File: config.mk
export PLATFORM = ihp-sg13g2
export DESIGN_NAME = alu_share_arb
export DESIGN_NICKNAME = d
export VERILOG_FILES = /design/src/rtl/alu_pkg.sv /design/src/rtl/alu_core.sv /design/src/rtl/alu_share_arb.sv
export SDC_FILE = /design/constraint.sdc
export NUM_CORES = 1
export LEC_CHECK = 0
export ABC_AREA = 0
export BUFFER_PORTS_ARGS = -buffer_cell sg13g2_buf_2
export CAP_MARGIN = 20
export CORE_UTILIZATION = 56
export CTS_CLUSTER_DIAMETER = 30
export DETAILED_ROUTE_END_ITERATION = 8
export MAX_ROUTING_LAYER = Metal4
export PLACE_DENSITY = 0.85
export SLEW_MARGIN = 5
export SYNTH_ARGS = -nofsm -noshare
export SYNTH_HDL_FRONTEND = slang
export SYNTH_SLANG_ARGS = --single-unit
export TNS_END_PERCENT = 1
File: constraint.sdc
create_clock -name clk -period 2.5 [get_ports clk]
set_input_delay 0.25 -clock clk [delete_from_list [all_inputs] [get_ports clk]]
set_output_delay 0.25 -clock clk [all_outputs]
set_load 0.005 [all_outputs]
File: src/rtl/alu_pkg.sv
// Purpose: shared opcode encodings, widths and the arbiter state type for the
//          shared ALU slice (alu_core, alu_share_arb).
// Contents:
//   OP_W            opcode width
//   OP_PLUS..OP_NEG legal opcodes; 5..7 are illegal and flagged by alu_core
//   state_t         result-slot state (ST_IDLE / ST_FULL)
package alu_pkg;

    localparam int OP_W = 3;

    localparam logic [OP_W-1:0] OP_PLUS  = 3'd0;
    localparam logic [OP_W-1:0] OP_MINUS = 3'd1;
    localparam logic [OP_W-1:0] OP_AND   = 3'd2;
    localparam logic [OP_W-1:0] OP_OR    = 3'd3;
    localparam logic [OP_W-1:0] OP_NEG   = 3'd4;

    typedef enum logic {
        ST_IDLE = 1'b0,
        ST_FULL = 1'b1
    } state_t;

endpackage

File: src/rtl/alu_core.sv
// Purpose: combinational 8-bit (WIDTH) ALU; the only opcode decoder in the slice.
// Ports:
//   i_opcode  opcode (see alu_pkg)
//   i_a, i_b  operands; i_b ignored for NEG
//   o_result  result, wraps modulo 2^WIDTH; zero for illegal opcodes
//   o_err     high for illegal opcodes (5..7)
module alu_core
    import alu_pkg::*;
#(
    parameter int WIDTH = 8
) (
    input  logic [OP_W-1:0]  i_opcode,
    input  logic [WIDTH-1:0] i_a,
    input  logic [WIDTH-1:0] i_b,
    output logic [WIDTH-1:0] o_result,
    output logic             o_err
);

    always_comb begin
        o_result = '0;
        o_err    = 1'b0;
        case (i_opcode)
            OP_PLUS:  o_result = i_a + i_b;
            OP_MINUS: o_result = i_a - i_b;
            OP_AND:   o_result = i_a & i_b;
            OP_OR:    o_result = i_a | i_b;
            OP_NEG:   o_result = ~i_a;
            default:  o_err    = 1'b1;
        endcase
    end

endmodule

File: src/rtl/alu_share_arb.sv
// Purpose: shares one alu_core between two requesters with round-robin
//          arbitration and a single registered, ID-tagged result slot.
// Ports:
//   clk, reset            clock; synchronous active-high reset
//   req_valid/req_ready   per-requester handshake (bit i = requester i)
//   reqN_opcode/_a/_b     requester N operation
//   rsp_valid/rsp_ready   result handshake
//   rsp_id/data/err       requester tag, result, illegal-opcode flag
//   op_count              accepted operations, saturating
//
// state   | meaning
// --------+----------------------------------------------
// ST_IDLE | no result held, rsp_valid=0
// ST_FULL | result held in rsp_* until rsp_ready
module alu_share_arb
    import alu_pkg::*;
#(
    parameter int WIDTH = 8,
    parameter int CNT_W = 16
) (
    input  logic             clk,
    input  logic             reset,
    input  logic [1:0]       req_valid,
    output logic [1:0]       req_ready,
    input  logic [OP_W-1:0]  req0_opcode,
    input  logic [WIDTH-1:0] req0_a,
    input  logic [WIDTH-1:0] req0_b,
    input  logic [OP_W-1:0]  req1_opcode,
    input  logic [WIDTH-1:0] req1_a,
    input  logic [WIDTH-1:0] req1_b,
    output logic             rsp_valid,
    input  logic             rsp_ready,
    output logic             rsp_id,
    output logic [WIDTH-1:0] rsp_data,
    output logic             rsp_err,
    output logic [CNT_W-1:0] op_count
);

    state_t           r_state;
    logic             r_rr_ptr;
    logic             r_rsp_id;
    logic [WIDTH-1:0] r_rsp_data;
    logic             r_rsp_err;
    logic [CNT_W-1:0] r_op_count;

    logic             w_slot_free;
    logic             w_grant_vld;
    logic             w_grant_id;
    logic [OP_W-1:0]  w_op;
    logic [WIDTH-1:0] w_a;
    logic [WIDTH-1:0] w_b;
    logic [WIDTH-1:0] w_result;
    logic             w_err;

    // A held result can be replaced on the same edge it is consumed.
    assign w_slot_free = (r_state == ST_IDLE) | rsp_ready;

    // Grant only looks at valids and the pointer, never at operands.
    always_comb begin
        w_grant_vld = 1'b0;
        w_grant_id  = 1'b0;
        if (!reset && w_slot_free) begin
            case (req_valid)
                2'b01: begin
                    w_grant_vld = 1'b1;
                    w_grant_id  = 1'b0;
                end
                2'b10: begin
                    w_grant_vld = 1'b1;
                    w_grant_id  = 1'b1;
                end
                2'b11: begin
                    w_grant_vld = 1'b1;
                    w_grant_id  = r_rr_ptr;
                end
                default: begin
                    w_grant_vld = 1'b0;
                    w_grant_id  = 1'b0;
                end
            endcase
        end
    end

    assign req_ready = !w_grant_vld ? 2'b00 : (w_grant_id ? 2'b10 : 2'b01);

    assign w_op = w_grant_id ? req1_opcode : req0_opcode;
    assign w_a  = w_grant_id ? req1_a      : req0_a;
    assign w_b  = w_grant_id ? req1_b      : req0_b;

    alu_core #(
        .WIDTH (WIDTH)
    ) u_alu_core (
        .i_opcode (w_op),
        .i_a      (w_a),
        .i_b      (w_b),
        .o_result (w_result),
        .o_err    (w_err)
    );

    // req_ready is only raised for a valid requester, so a grant is an accept.
    always_ff @(posedge clk) begin
        if (reset) begin
            r_state    <= ST_IDLE;
            r_rr_ptr   <= 1'b0;
            r_rsp_id   <= 1'b0;
            r_rsp_data <= '0;
            r_rsp_err  <= 1'b0;
            r_op_count <= '0;
        end else if (w_grant_vld) begin
            r_state    <= ST_FULL;
            r_rr_ptr   <= ~w_grant_id;
            r_rsp_id   <= w_grant_id;
            r_rsp_data <= w_result;
            r_rsp_err  <= w_err;
            if (r_op_count != '1) begin
                r_op_count <= r_op_count + {{(CNT_W-1){1'b0}}, 1'b1};
            end
        end else if (r_state == ST_FULL && rsp_ready) begin
            r_state <= ST_IDLE;
        end
    end

    assign rsp_valid = (r_state == ST_FULL);
    assign rsp_id    = r_rsp_id;
    assign rsp_data  = r_rsp_data;
    assign rsp_err   = r_rsp_err;
    assign op_count  = r_op_count;

endmodule

==> results_tabular.tex <==
\begin{tabular}{lr}
\hline
Metric & Value \\
\hline
\multicolumn{2}{l}{\textbf{Run status}} \\
Status & finished, final reports clean \\
\multicolumn{2}{l}{\textbf{Die}} \\
Die outline area & roughly 16000 µm² \\
Core Area & 7930 µm² \\
Die Y-Extent & approximately 130 µm \\
Die width & between 100 and 150 µm \\
Effective utilization at floorplan & roughly 59\% \\
Boundary pin count & 72 \\
Count of standard-cell rows & 23 \\
Tap cell count & 0 \\
\multicolumn{2}{l}{\textbf{Place}} \\
Port buffer count & 71 \\
Dpl hpwl & slightly below 9000 µm \\
Gp weighted congestion & 0.698 \\
Area of placed instances & approximately 5600 µm² \\
\multicolumn{2}{l}{\textbf{STA}} \\
Final setup vio count & 0 \\
Shortest period the worst path allows & about 2.3 ns \\
Post-Route Setup TNS & 0 ns \\
Worst relative slew slack & between 70\% and 80\% \\
Setup Skew & around 0.0044 ns \\
RSZ-0062 raised after global routing & no \\
Max-slew violation count & 0 \\
Hold Violations, Final & 0 \\
Worst Tran Pin Value & roughly 0.53 ns \\
Worst hold-check slack & about 0.20 ns \\
Highest achievable clock rate & about 440 MHz \\
Max-fanout violation count & 0 \\
Post-route clock period utilization & 90.7\% \\
\multicolumn{2}{l}{\textbf{Drt}} \\
Ratio of routed vias to standard cells & $\sim$6 \\
Drt total wl & $\sim$11000 µm \\
Routed wl Metal4 & roughly 480 µm \\
Post-detailed-route wirelength per cell & roughly 23 µm \\
Number of routed nets with antenna violations & 0 \\
DR pass1 iterations & 4 \\
Total Metal3 wirelength after detailed routing & approximately 4500 µm \\
Routed length on Metal2 & 5640 µm \\
Total number of vias & roughly 2800 \\
Remaining design rule violation count & 0 \\
Drt initial violations & 186 \\
\multicolumn{2}{l}{\textbf{Finish}} \\
Post-route core utilization & 71.0\% \\
Synthesis-to-layout area growth & 19.6\% \\
FF+latch area & 1370 µm² \\
Total non-filler cell area in the finished layout & 5630 µm² \\
Antenna diode count & 0 \\
Area of combinational cells with multiple inputs & around 3100 µm² \\
Number of filler instances in the final layout & between 400 and 500 \\
Fraction of layout cells with a size suffix above 1 & 18.0\% \\
Nets & between 500 and 600 \\
\multicolumn{2}{l}{\textbf{Clock network}} \\
Maximum count of clock buffers along a single path & 2 \\
Inserted Clock Buffers & 5 \\
Number of gates resized after cts & 0 \\
Count of hold-fix buffers inserted at cts & 0 \\
Clock tree root buffer cell & sg13g2\_buf\_4 \\
Setup Buffers After CTS & 0 \\
Later-pin clock latency in the skew report & $\sim$0.19 ns \\
CTS tree & done \\
Sink Count & 28 \\
H-Tree Level Count & 2 \\
Clk slew on worst S/H paths & $\sim$0.050 ns \\
\multicolumn{2}{l}{\textbf{Global route}} \\
Via count of the first global-routing pass & between 2000 and 3000 \\
First-pass GRT wire length & about 17000 µm \\
Pin count of the biggest net entering global routing & 9 \\
Gr ovfl total & 0 \\
All-layer global routing usage & approximately an eighth \\
Number of antenna violations at the first check in global routing & 0 \\
\multicolumn{2}{l}{\textbf{Synth}} \\
Library cell with the highest instance count after synthesis & sg13g2\_o21ai\_1 \\
Combinational family with the most area after synthesis & simple AND/OR/NAND/NOR gates \\
Netlist cell types & 36 \\
Synthesis warning total & 1 \\
Ranking of synthesized cells by area & sg13g2\_dfrbpq\_1, sg13g2\_o21ai\_1, sg13g2\_xnor2\_1 \\
Simple-gate share of the synthesized area & a little under a third \\
Primary flip-flop cell chosen by synthesis mapping & sg13g2\_dfrbpq\_1 \\
XOR/XNOR share of the synthesized area & approximately 10\% \\
Number of instances in the synthesized netlist & 360 \\
Netlist Area Pre-Place & between 4000 and 5000 µm² \\
Total of flip-flops plus latches after synthesis & 28 \\
Area fraction in compound gates after synthesis & roughly 20\% \\
Cell taking the most area after synthesis & sg13g2\_dfrbpq\_1 \\
Seq/Total Area, Yosys & 29.2\% \\
Synth top area share & about 29\% \\
Most frequent cells after synthesis & sg13g2\_o21ai\_1, sg13g2\_nand2\_1, sg13g2\_nor2\_1, sg13g2\_dfrbpq\_1, sg13g2\_a21oi\_1 \\
Mean area per synthesized cell & 13.1 µm² \\
Share of synthesized area spent on multiplexers & roughly 5\% \\
\multicolumn{2}{l}{\textbf{Critical path}} \\
Critical path launch point type & register \\
Crit path capture type & register \\
Required time of the critical path & 2.57 ns \\
Worst-path maximum fanout & 8 \\
Worst path slowest cell & sg13g2\_a221oi\_1 \\
Critical-path cell list & nand2b\_2 -> nand4\_1 -> buf\_1 -> inv\_8 -> buf\_1 -> a21oi\_1 -> a22oi\_1 -> or2\_1 -> a221oi\_1 -> a21o\_1 -> nand3\_1 -> a21oi\_2 -> mux2\_1 -> nand4\_1 \\
Critical setup path kind & reg -> reg \\
Largest incremental delay on the critical path & about 0.27 ns \\
Crit path DAT & approximately 2.3 ns \\
\multicolumn{2}{l}{\textbf{Power}} \\
Power density of the placed cells & around 190 nW/µm² \\
Pleak & approximately 170 nW \\
Peak VDD IR & 1650 µV \\
\multicolumn{2}{l}{\textbf{Run}} \\
Reported max-cap violation count & 0 \\
\multicolumn{2}{l}{\textbf{Worst hold path}} \\
HP Class & in -> reg \\
\hline
\end{tabular}
## worst max-delay path: cells and delay by family (launching register included)
kind                   cells  cell delay, ns
AO/OA/AOI/OAI              5            0.82
buffers and inverters      3            0.39
flip-flops                 1            0.19
multiplexers               1            0.17
AND/OR/NAND/NOR            5            0.57
## stage by stage
stage	power [mW]	cells	worst slack (ns)
after floorplan	0.837	387	0.618
final	1.09	466	0.233
after global placement	0.923	461	0.225
after global routing	1.14	466	0.0685
after CTS	1.09	466	0.280
after detailed placement	0.931	461	0.150
## state kept, by name (all words and copies together) (netlist names)
register,cells
r_rr_ptr,1
rsp_data,8
rsp_valid,1
op_count,16
rsp_id,1
rsp_err,1
## cells in the final DEF (no fill, tap or decap), drive strengths merged
master / count
o21ai: 36
xnor2: 19
and4: 4
tiehi: 28
nor4: 1
nand4: 14
inv: 14
or4: 1
xor2: 14
nand3: 19
mux2: 13
or3: 2
nor3: 6
a22oi: 11
dfrbpq: 28
and3: 2
nand2b: 10
nor2b: 12
or2: 6
a21o: 7
and2: 13
a221oi: 12
buf: 95
nand3b: 2
a21oi: 25
nand2: 36
nor2: 36
## layer usage
layer | part of all wire, % | up-vias | GRT usage (%)
Metal1 | - | 1474 | -
Metal2 | 53 | 1284 | 24.0
Metal3 | 43 | 90 | 14.1
Metal4 | 4.5 | 0 | 0
Metal5 | 0 | - | -
## report_power, final
part | total (mW) | switching, mW | internal, mW
Clock | 0.161 | 0.0868 | 0.0740
Combinational | 0.286 | 0.160 | 0.126
Sequential | 0.642 | 0.00869 | 0.633
## path summary, 6_finish.rpt
check / startpoint / to / slack, ns / depth (start not counted)
max: r_rr_ptr / rsp_data[6] / 0.23 / 14
min: reset / r_rr_ptr / 0.20 / 2
max reg2reg: r_rr_ptr / rsp_data[6] / 0.23 / 14
min reg2reg: rsp_err / rsp_err / 0.29 / 2
## layout make-up
cell class	instances	area share, %
multi-input cells	301	55.3
flip-flops and latches	28	24.4
repair buffers	90	13.9
tie cells	28	3.61
inverters	14	1.58
clock buffers	5	1.29
## cells by family (layout without fill, tap and decap cells)
family | after synthesis | after routing
and+or+nand+nor | 164 | 164
AOI/OAI and AO/OA | 91 | 91
xor gates and xnor gates | 33 | 33
buffers and inverters | 30 | 109
DFF | 28 | 28
muxes | 13 | 13
other | 1 | 28
(Power assumes the default switching activity.)
